## src/rtl/mem_arbiter.sv

```systemverilog
// -----------------------------------------------------------------------------
// mem_arbiter
//   Two-requester arbiter for the single unified memory port. Port 0 (core) is
//   the multi-cycle core whose control FSM stalls while core_gnt is low; port 1
//   (aux) is a boot loader / debug writer. The grant is combinational in the
//   request cycle and the memory bus mirrors the granted port. Read data comes
//   back one cycle after the grant, tagged to the issuing port by a one-cycle
//   rvalid pulse.
//
// Handshake: a requester raises req with stable we/addr/wdata/funct3 and holds
//   them until it samples its gnt high at a rising clk edge; that edge is the
//   transfer. For a read (we=0), the issuing port's rvalid is high for exactly
//   the following cycle with rdata valid; rdata is 0 whenever no rvalid is high.
//   Writes never produce rvalid. Nothing is buffered inside the arbiter.
//
// Ports:
//   clk, reset_n                  clock (rising edge), async active-low reset
//   core_* / aux_*                request, we, addr, wdata, funct3 per port
//   aux_lock                      aux keeps ownership while held with aux_req
//   core_gnt, aux_gnt             access issued this cycle (combinational)
//   core_rvalid, aux_rvalid       read data valid for that port this cycle
//   rdata                         shared read data
//   mem_wren/funct3/addr/wdata    memory request side
//   mem_rd                        memory read data, one cycle after the address
//   dbg_last_owner, dbg_run_cnt,
//   dbg_lock_active, dbg_rd_pend  registered arbiter state for observation
// -----------------------------------------------------------------------------
module mem_arbiter #(
  parameter int ADDR_W       = 32,
  parameter int DATA_W       = 32,
  parameter int MAX_CORE_RUN = 4
) (
  input  logic              clk,
  input  logic              reset_n,
  input  logic              core_req,
  input  logic              core_we,
  input  logic [ADDR_W-1:0] core_addr,
  input  logic [DATA_W-1:0] core_wdata,
  input  logic [2:0]        core_funct3,
  output logic              core_gnt,
  output logic              core_rvalid,
  input  logic              aux_req,
  input  logic              aux_we,
  input  logic [ADDR_W-1:0] aux_addr,
  input  logic [DATA_W-1:0] aux_wdata,
  input  logic [2:0]        aux_funct3,
  input  logic              aux_lock,
  output logic              aux_gnt,
  output logic              aux_rvalid,
  output logic [DATA_W-1:0] rdata,
  output logic              mem_wren,
  output logic [2:0]        mem_funct3,
  output logic [ADDR_W-1:0] mem_addr,
  output logic [DATA_W-1:0] mem_wdata,
  input  logic [DATA_W-1:0] mem_rd,
  output logic              dbg_last_owner,
  output logic [3:0]        dbg_run_cnt,
  output logic              dbg_lock_active,
  output logic              dbg_rd_pend
);

  localparam logic [0:0] OWNER_CORE = 1'b0;
  localparam logic [0:0] OWNER_AUX  = 1'b1;
  localparam logic [3:0] MAX_RUN    = 4'(MAX_CORE_RUN);
  localparam logic [2:0] IDLE_F3    = 3'b010;

  logic [0:0] last_owner;
  logic [3:0] run_cnt;
  logic       lock_active;
  logic       rd_pend;
  logic [0:0] rd_tag;

  logic       aux_wins;
  logic       issue_rd;
  logic [3:0] run_cnt_nxt;
  logic       lock_nxt;

  // Aux wins when it holds a lock, is the only requester, or the core has
  // used up its run. Grants are forced low while reset is asserted.
  always_comb begin
    aux_wins = aux_req & (lock_active | ~core_req | (run_cnt >= MAX_RUN));
    aux_gnt  = reset_n & aux_wins;
    core_gnt = reset_n & core_req & ~aux_wins;
  end

  always_comb begin
    mem_wren   = 1'b0;
    mem_funct3 = IDLE_F3;
    mem_addr   = '0;
    mem_wdata  = '0;
    if (aux_gnt) begin
      mem_wren   = aux_we;
      mem_funct3 = aux_funct3;
      mem_addr   = aux_addr;
      mem_wdata  = aux_wdata;
    end else if (core_gnt) begin
      mem_wren   = core_we;
      mem_funct3 = core_funct3;
      mem_addr   = core_addr;
      mem_wdata  = core_wdata;
    end
  end

  assign issue_rd = (core_gnt & ~core_we) | (aux_gnt & ~aux_we);

  always_comb begin
    run_cnt_nxt = run_cnt;
    if (core_gnt && aux_req) begin
      if (run_cnt < MAX_RUN) run_cnt_nxt = run_cnt + 4'd1;
    end else if (aux_gnt || !aux_req) begin
      run_cnt_nxt = 4'd0;
    end
  end

  always_comb begin
    lock_nxt = lock_active;
    if (aux_gnt && aux_lock)       lock_nxt = 1'b1;
    else if (!aux_lock || !aux_req) lock_nxt = 1'b0;
  end

  always_ff @(posedge clk or negedge reset_n) begin
    if (!reset_n) begin
      last_owner  <= OWNER_CORE;
      run_cnt     <= 4'd0;
      lock_active <= 1'b0;
      rd_pend     <= 1'b0;
      rd_tag      <= OWNER_CORE;
    end else begin
      run_cnt     <= run_cnt_nxt;
      lock_active <= lock_nxt;
      rd_pend     <= issue_rd;
      rd_tag      <= aux_gnt ? OWNER_AUX : OWNER_CORE;
      if (aux_gnt)       last_owner <= OWNER_AUX;
      else if (core_gnt) last_owner <= OWNER_CORE;
    end
  end

  assign core_rvalid = rd_pend & (rd_tag == OWNER_CORE);
  assign aux_rvalid  = rd_pend & (rd_tag == OWNER_AUX);
  assign rdata       = rd_pend ? mem_rd : '0;

  assign dbg_last_owner  = last_owner;
  assign dbg_run_cnt     = run_cnt;
  assign dbg_lock_active = lock_active;
  assign dbg_rd_pend     = rd_pend;

endmodule
```

## config.mk

```make
export PLATFORM = ihp-sg13g2
export DESIGN_NAME = mem_arbiter
export DESIGN_NICKNAME = d
export VERILOG_FILES = /design/src/rtl/mem_arbiter.sv
export SDC_FILE = /design/constraint.sdc
export NUM_CORES = 1
export LEC_CHECK = 0
export ABC_AREA = 1
export CAP_MARGIN = 20
export CELL_PAD_IN_SITES_DETAIL_PLACEMENT = 0
export CELL_PAD_IN_SITES_GLOBAL_PLACEMENT = 1
export CORE_UTILIZATION = 42
export DETAILED_ROUTE_END_ITERATION = 8
export DONT_BUFFER_PORTS = 1
export GPL_TIMING_DRIVEN = 0
export PLACE_DENSITY_LB_ADDON = 0.1
export SLEW_MARGIN = 20
export SYNTH_ARGS = -nofsm -noshare
export SYNTH_HDL_FRONTEND = slang
export SYNTH_SLANG_ARGS = --single-unit
```

## constraint.sdc

```tcl
create_clock -name clk -period 2.2 [get_ports clk]
set_clock_uncertainty 0.05 [all_clocks]
set_input_delay 0.44 -clock clk [delete_from_list [all_inputs] [get_ports clk]]
set_output_delay 0.44 -clock clk [all_outputs]
set_load 0.01 [all_outputs]
```

==> metrics.md, run 1 <==
| Metric | Value |
|---|---|
| Vias in the first global route | 2377 |
| DIE AREA | 0.0153 mm² |
| Final period utilization | 89.6% |
| First-pass GRT wire length | 19.1 mm |
| Yosys top cell area share | 23.3% |
| Warnings, synthesis | 1 |
| Tmin final | 1.97 ns |
| Fmax | 0.507 GHz |
| Crit path arrival time | 1.48 ns |
| Gpl congestion | 0.631 |
| RSZ-0062 raised after global routing | no |
| Starting DRT DRC Count | 264 |
| Post-Syn Instances | 353 |
| R2R Setup Slk | 1.02 ns |
| Inserted Clock Buffers | 3 |
| Ant. Diodes | 0 |
| Hold Path Origin | dbg_last_owner |
| DRT Pass-1 Iters | 5 |
| Number of synthesized register bits | 7 |
| Primary FF master, synth | dfrbpq_1 |
| Power density cells | 131 mW/mm² |
| Worst Setup End Kind | primary output |
| Worst-Skew Late Latency | 0.16 ns |
| Initial antenna violation count | 0 |
| Vias | 2565 |
| Post-Syn Area | 0.00330 mm² |
| Clk sink count | 7 |
| Startpoint Class | register |
| WL/cell | 33.0 µm |
| Register area share after synthesis | 10.4% |
| Post-DP HPWL | 11.7 mm |
| Root buffer cell | buf_4 |
| CTS tree | done |
| Post_cts resized | 0 |
| FF-to-FF path depth | 9 |
| GRT Util Overall | 11.1% |
| Die W | 124 µm |
| Pins over their fanout limit | 0 |
| Synthesized area per cell | 9.34 µm² |
| Syn nets | 526 |
| Max-cap violations | 0 |
| Hold crit path type | reg -> reg |
| Rel. slew slack | 92.2% |
| Slew @ Worst Pin | 0.196 ns |
| Final net count | 571 |
| PortBufs | 0 |
| Largest net degree at the start of global routing | 11 |
| Core box area | 0.00768 mm² |
| Post-route DRC | 0 |
| Final setup fails | 0 |
| Routed WL | 13.1 mm |
| Status | finished, final reports clean |
| Share of cells above drive strength 1 | 5.29% |
| Initial core utilization | 42.9% |
| Setup repair bufs after CTS | 0 |
| Final ANT Viol Nets | 0 |
| Synth area leader | nand2_1 |
| Final max-slew violation count | 0 |
| Hold buffers post-CTS | 0 |
| Hold Violations, Final | 0 |
| DR vias/cell | 6.46 |
| Die height | 124 µm |
| Most common cell in the netlist | nand2_1 |
| RR Startpoint | dbg_run_cnt[2] |
| Critical path class | reg -> out |
| Peak VDD IR | 2.04 mV |
| Hold Path Sink | dbg_last_owner |
| Grt ovf | 0 |
| Tap Cells | 0 |
| P_leak | 255 nW |
| Distinct cells, synth | 19 |
| Clock-pin slew on the worst setup and hold paths | 0.03 ns |
| Worst path required time | 1.71 ns |
| Setup TNS | 0 ns |
| R2r endpoint | dbg_rd_pend |
| Critical path peak fanout | 8 |
| Site Rows | 23 |
| Hold path cells | 2 |
| Area delta synth->final | 10.3% |
| Min Hold Slack | 0.285 ns |
| Clock buffer depth | 2 |
| Htree depth | 1 |
| Synth cell count leaders | nand2_1 (106), nand3_1 (71), nand4_1 (69), inv_1 (41), buf_1 (28) |
| Synth area leaders | nand2_1 (23%), nand4_1 (23%), nand3_1 (20%) |
| Ports | 284 |
-- stage by stage --
step | cell area [µm²] | total power, W | instances | worst slack (ns) | util, %
2_1_floorplan | 3300 | 0.000338 | 353 | 0.750 | -
3_3_place_gp | 3300 | 0.000379 | 353 | 0.589 | 42.9
3_5_place_dp | 3580 | 0.000397 | 392 | 0.261 | 46.6
4_1_cts | 3630 | 0.000479 | 396 | 0.228 | 47.3
5_1_grt | 3640 | 0.000510 | 397 | 0.0965 | 47.4
6_report | 3640 | 0.000477 | 397 | 0.230 | 47.4
-- cell type report --
type / instances / area [µm²]
plain buffers: 44 / 417
clock buffers: 3 / 43.5
clock inverters: 1 / 5.44
fillers: 521 / 4040
inverters: 41 / 223
multi-input cells: 260 / 2310
flip-flops and latches: 7 / 343
tie cells: 1 / 7.26
repair buffers: 40 / 290
-- worst max path at each step --
stage,slack (ns),depth (start not counted),from,end
floorplan,0.75,8,core_req,mem_addr[20]
global placement,0.59,6,reset_n,mem_addr[21]
detailed placement,0.26,9,reset_n,mem_funct3[1]
CTS,0.23,11,dbg_run_cnt[2],mem_addr[25]
global route,0.1,9,reset_n,mem_funct3[1]
finish,0.23,11,dbg_run_cnt[2],mem_addr[19]
-- worst max-delay path, cell delays in order (launching register included) --
cell      delay [ns]
dfrbpq_1        0.24
nor2_2          0.09
nand2_1         0.06
buf_4           0.10
nand2_2         0.04
buf_8           0.07
buf_8           0.07
buf_1           0.17
buf_8           0.12
buf_1           0.15
nand3_1         0.10
nand2_1         0.10
-- cells by family after synthesis --
logic type                Yosys count  synth area share, %
xor gates and xnor gates            2                0.881
buffers and inverters              85                 19.4
other                               1                0.220
and+or+nand+nor                   253                 67.7
AOI/OAI and AO/OA                   5                 1.38
DFF                                 7                 10.4
-- report_power, final --
group | internal (W) | switching (W)
Combinational | 0.0000686 | 0.000141
Sequential | 0.000180 | 0.00000472
Clock | 0.0000511 | 0.0000313
Total | 0.000300 | 0.000177
-- registers in the layout, indices dropped and copies added, names as in the netlist --
name	count
dbg_lock_active	1
rd_tag	1
dbg_last_owner	1
dbg_run_cnt	3
dbg_rd_pend	1
-- cell usage in the layout (no fill, tap or decap) --
cell,Yosys,layout
nand2_1,106,106
nand3_1,71,71
nand4_1,69,69
buf_1,28,68
inv_1,41,42
buf_2,10,10
dfrbpq_1,7,7
buf_4,2,5
buf_8,4,4
o21ai_1,4,4
nor2_1,2,2
nor2b_1,2,2
nor2_2,1,1
nand2_2,1,1
nand3b_1,1,1
a21oi_1,1,1
xor2_1,1,1
xnor2_1,1,1
tielo,1,1
-- layer usage --
metal	routed length [µm]	GRT usage [%]	vias up
Metal1	-	-	1288
Metal2	6900	29.5	1167
Metal3	5730	16.4	108
Metal4	464	0	2
Metal5	3	0	-
Note: power is estimated with default switching activity, not from simulation.
==> run 2: changes to the inputs <==
--- a/config.mk
+++ b/config.mk
@@ -5,7 +5,6 @@
 export SDC_FILE = /design/constraint.sdc
 export NUM_CORES = 1
 export LEC_CHECK = 0
-export ABC_AREA = 1
 export CAP_MARGIN = 20
 export CELL_PAD_IN_SITES_DETAIL_PLACEMENT = 0
 export CELL_PAD_IN_SITES_GLOBAL_PLACEMENT = 1
==> run 2 against run 1 <==
Sequential share of layout area grew 1.0 points. Synthesized cell count decreased by 13%. Area after synthesis fell by 7.3%.
==> metrics.md, run 2 <==
| Metric | Value |
|---|---|
| Share of cells above drive strength 1 | 8.06% (+2.8 points) |
| WL Metal2 | 5.88 mm (-15%) |
| Vias in the first global route | 1954 (-18%) |
| Critical path class | reg -> out |
| Post-route DRC | 0 (unchanged) |
| Htree depth | 1 (unchanged) |
| Die height | 120 µm (-2.7%) |
| Hold buffers post-CTS | 0 (unchanged) |
| First-pass GRT wire length | 15.8 mm (-17%) |
| CTS tree | done |
| Vias | 2002 (-22%) |
| Root buffer cell | buf_4 |
| Number of synthesized register bits | 7 (unchanged) |
| Startpoint Class | register |
| Post-Syn Area | 0.00306 mm² (-7.3%) |
| Grt ovf | 0 (unchanged) |
| Slew @ Worst Pin | 0.287 ns (+0.0914 ns) |
| Metal4 wire len | 171 µm (-63%) |
| Hold Violations, Final | 0 (unchanged) |
| DR vias/cell | 5.98 (-7.5%) |
| Largest stage delay, worst path | 0.24 ns (about the same) |
| Final setup fails | 0 (unchanged) |
| CP max stage cell | dfrbpq_1 |
| Area delta synth->final | 7.30% |
| Final max-slew violation count | 0 (unchanged) |
| Clk sink count | 7 (unchanged) |
| Ports | 284 (unchanged) |
| Setup TNS | 0 ns (unchanged) |
| Register area share after synthesis | 11.2% (+0.82 points) |
| Largest net degree at the start of global routing | 13 (+2) |
| Synth area leader | o21ai_1 |
| Hold crit path type | reg -> reg |
| Final ANT Viol Nets | 0 (unchanged) |
| Routed WL | 11.8 mm (-9.9%) |
| Layout Utilization | 46.4% (-0.95 points) |
| Syn nets | 480 (-8.7%) |
| Gpl congestion | 0.615 (-2.5%) |
| Final net count | 509 (-11%) |
| Clock-pin slew on the worst setup and hold paths | 0.04 ns (about the same) |
| Warnings, synthesis | 1 (unchanged) |
| Critical path peak fanout | 8 (unchanged) |
| Routed wl Metal3 | 5.76 mm (+0.45%) |
| Post-Syn Instances | 307 (-13%) |
| Max-cap violations | 0 (unchanged) |
| Clock buffer depth | 2 (unchanged) |
| Worst Setup End Kind | primary output |
| Post_cts resized | 0 (unchanged) |
| Primary FF master, synth | dfrbpq_1 |
| Final period utilization | 91.4% (+1.9 points) |
| Core box area | 0.00707 mm² (-8.0%) |
| Crit path arrival time | 1.52 ns (+0.04 ns) |
| Tmin final | 2.01 ns (+0.0413 ns) |
| Peak VDD IR | 1.79 mV (-12%) |
| Synth area leaders | o21ai_1 (21%), nand3_1 (20%), inv_1 (13%) |
| DIE AREA | 0.0145 mm² (-5.3%) |
| Ant. Diodes | 0 (unchanged) |
| Yosys top cell area share | 21.4% (-2.0 points) |
| WL/cell | 35.2 µm (+6.8%) |
| # fillers | 499 (-4.2%) |
| Buf+Inv Stages, Crit Path | 5 (-1) |
| RSZ-0062 raised after global routing | no |
| Power density cells | 136 mW/mm² (+3.7%) |
| Synthesized area per cell | 9.95 µm² (+6.6%) |
| Post-DP HPWL | 10.7 mm (-8.4%) |
| Worst path required time | 1.71 ns (about the same) |
| DRT Pass-1 Iters | 4 (-1) |
| Max reg flops | 3 (unchanged) |
| Distinct cells, synth | 20 (+1) |
| Commonest non-fill, non-tap cell in the layout | inv_1 |
| Status | finished, final reports clean |
| Initial core utilization | 43.2% (+0.31 points) |
| Initial antenna violation count | 0 (unchanged) |
| PortBufs | 0 (unchanged) |
| Rel. slew slack | 88.5% (-3.6 points) |
| Most frequent cells in the layout | inv_1 (75), o21ai_1 (72), nand3_1 (68), and2_1 (36), buf_1 (29) |
| Cell chain of the critical path | o21ai_1 -> buf_4 -> buf_16 -> buf_1 -> buf_16 -> buf_1 -> nand3_1 -> o21ai_1 |
| Synth cell count leaders | inv_1 (74), o21ai_1 (72), nand3_1 (68), and2_1 (36), buf_8 (9) |
| P_leak | 245 nW (-3.9%) |
| Crit-path leading delay family | buffers and inverters |
| Die W | 120 µm (-2.7%) |
| Max Used Layer | Metal4 |
| Fmax | 0.497 GHz (-2.1%) |
| Inserted Clock Buffers | 3 (unchanged) |
| Final Power | 0.000446 W (-6.5%) |
| Worst-Skew Late Latency | 0.16 ns (about the same) |
| Pins over their fanout limit | 0 (unchanged) |
| Site Rows | 22 (-4.3%) |
| GRT Util Overall | 9.97% (-1.1 points) |
| Most common cell in the netlist | inv_1 |
| Starting DRT DRC Count | 173 (-34%) |
| Setup repair bufs after CTS | 0 (unchanged) |
| Tap Cells | 0 (unchanged) |
run 2: kinds of logic after synthesis:
kind of cell | synth area share, %
flops | 11.2
simple gates | 35.0
buf+inv | 30.2
compound gates | 23.3
other cells | 0.238
run 2: worst min-delay path, stage by stage, from the launching register on:
cell and delay, ns:
dfrbpq_1 0.21, inv_1 0.04, o21ai_1 0.05
run 2: metal layers:
layer	GRT usage (%)	vias up
Metal2	24.6	924
Metal4	0	0
Metal3	16.2	41
Metal5	0	-
Metal1	-	1037
run 2: path summary, 6_finish.rpt:
| check | slack [ns] | depth (start not counted) | end | from |
|---|---|---|---|---|
| max | 0.19 | 8 | mem_addr[22] | dbg_run_cnt[2] |
| min | 0.29 | 2 | dbg_last_owner | dbg_last_owner |
| max reg2reg | 0.98 | 6 | dbg_rd_pend | dbg_run_cnt[2] |
| min reg2reg | 0.29 | 2 | dbg_last_owner | dbg_last_owner |
| max in group asynchronous | 1.75 | 0 | dbg_rd_pend | reset_n |
| min in group asynchronous | 0.32 | 0 | dbg_lock_active | reset_n |
run 2: where the power goes:
part / switching (W) / total [W] / internal [W]
clock network: 0.0000305 / 0.0000818 / 0.0000511
logic: 0.000113 / 0.000180 / 0.0000666
registers: 0.00000498 / 0.000185 / 0.000180
total: 0.000148 / 0.000446 / 0.000297
run 2: area by class of cell:
class	instances	area, µm²	area share (%)
Timing Repair Buffer	24	174	5.31
Multi-Input combinational cell	196	1780	54.3
Clock inverter	1	5.44	0.166
Tie cell	1	7.26	0.221
Sequential cell	7	343	10.5
Clock buffer	3	43.5	1.33
Inverter	74	403	12.3
Buffer	29	521	15.9
run 2: through the flow:
step                hold slack, ns  area (µm²)  instances  setup slack (ns)
global placement             0.284        3060        307             0.691
detailed placement           0.285        3220        330             0.233
CTS                          0.294        3270        334             0.175
floorplan                    0.252        3060        307             0.811
finish                       0.288        3280        335             0.188
global route                 0.310        3280        335            0.0142
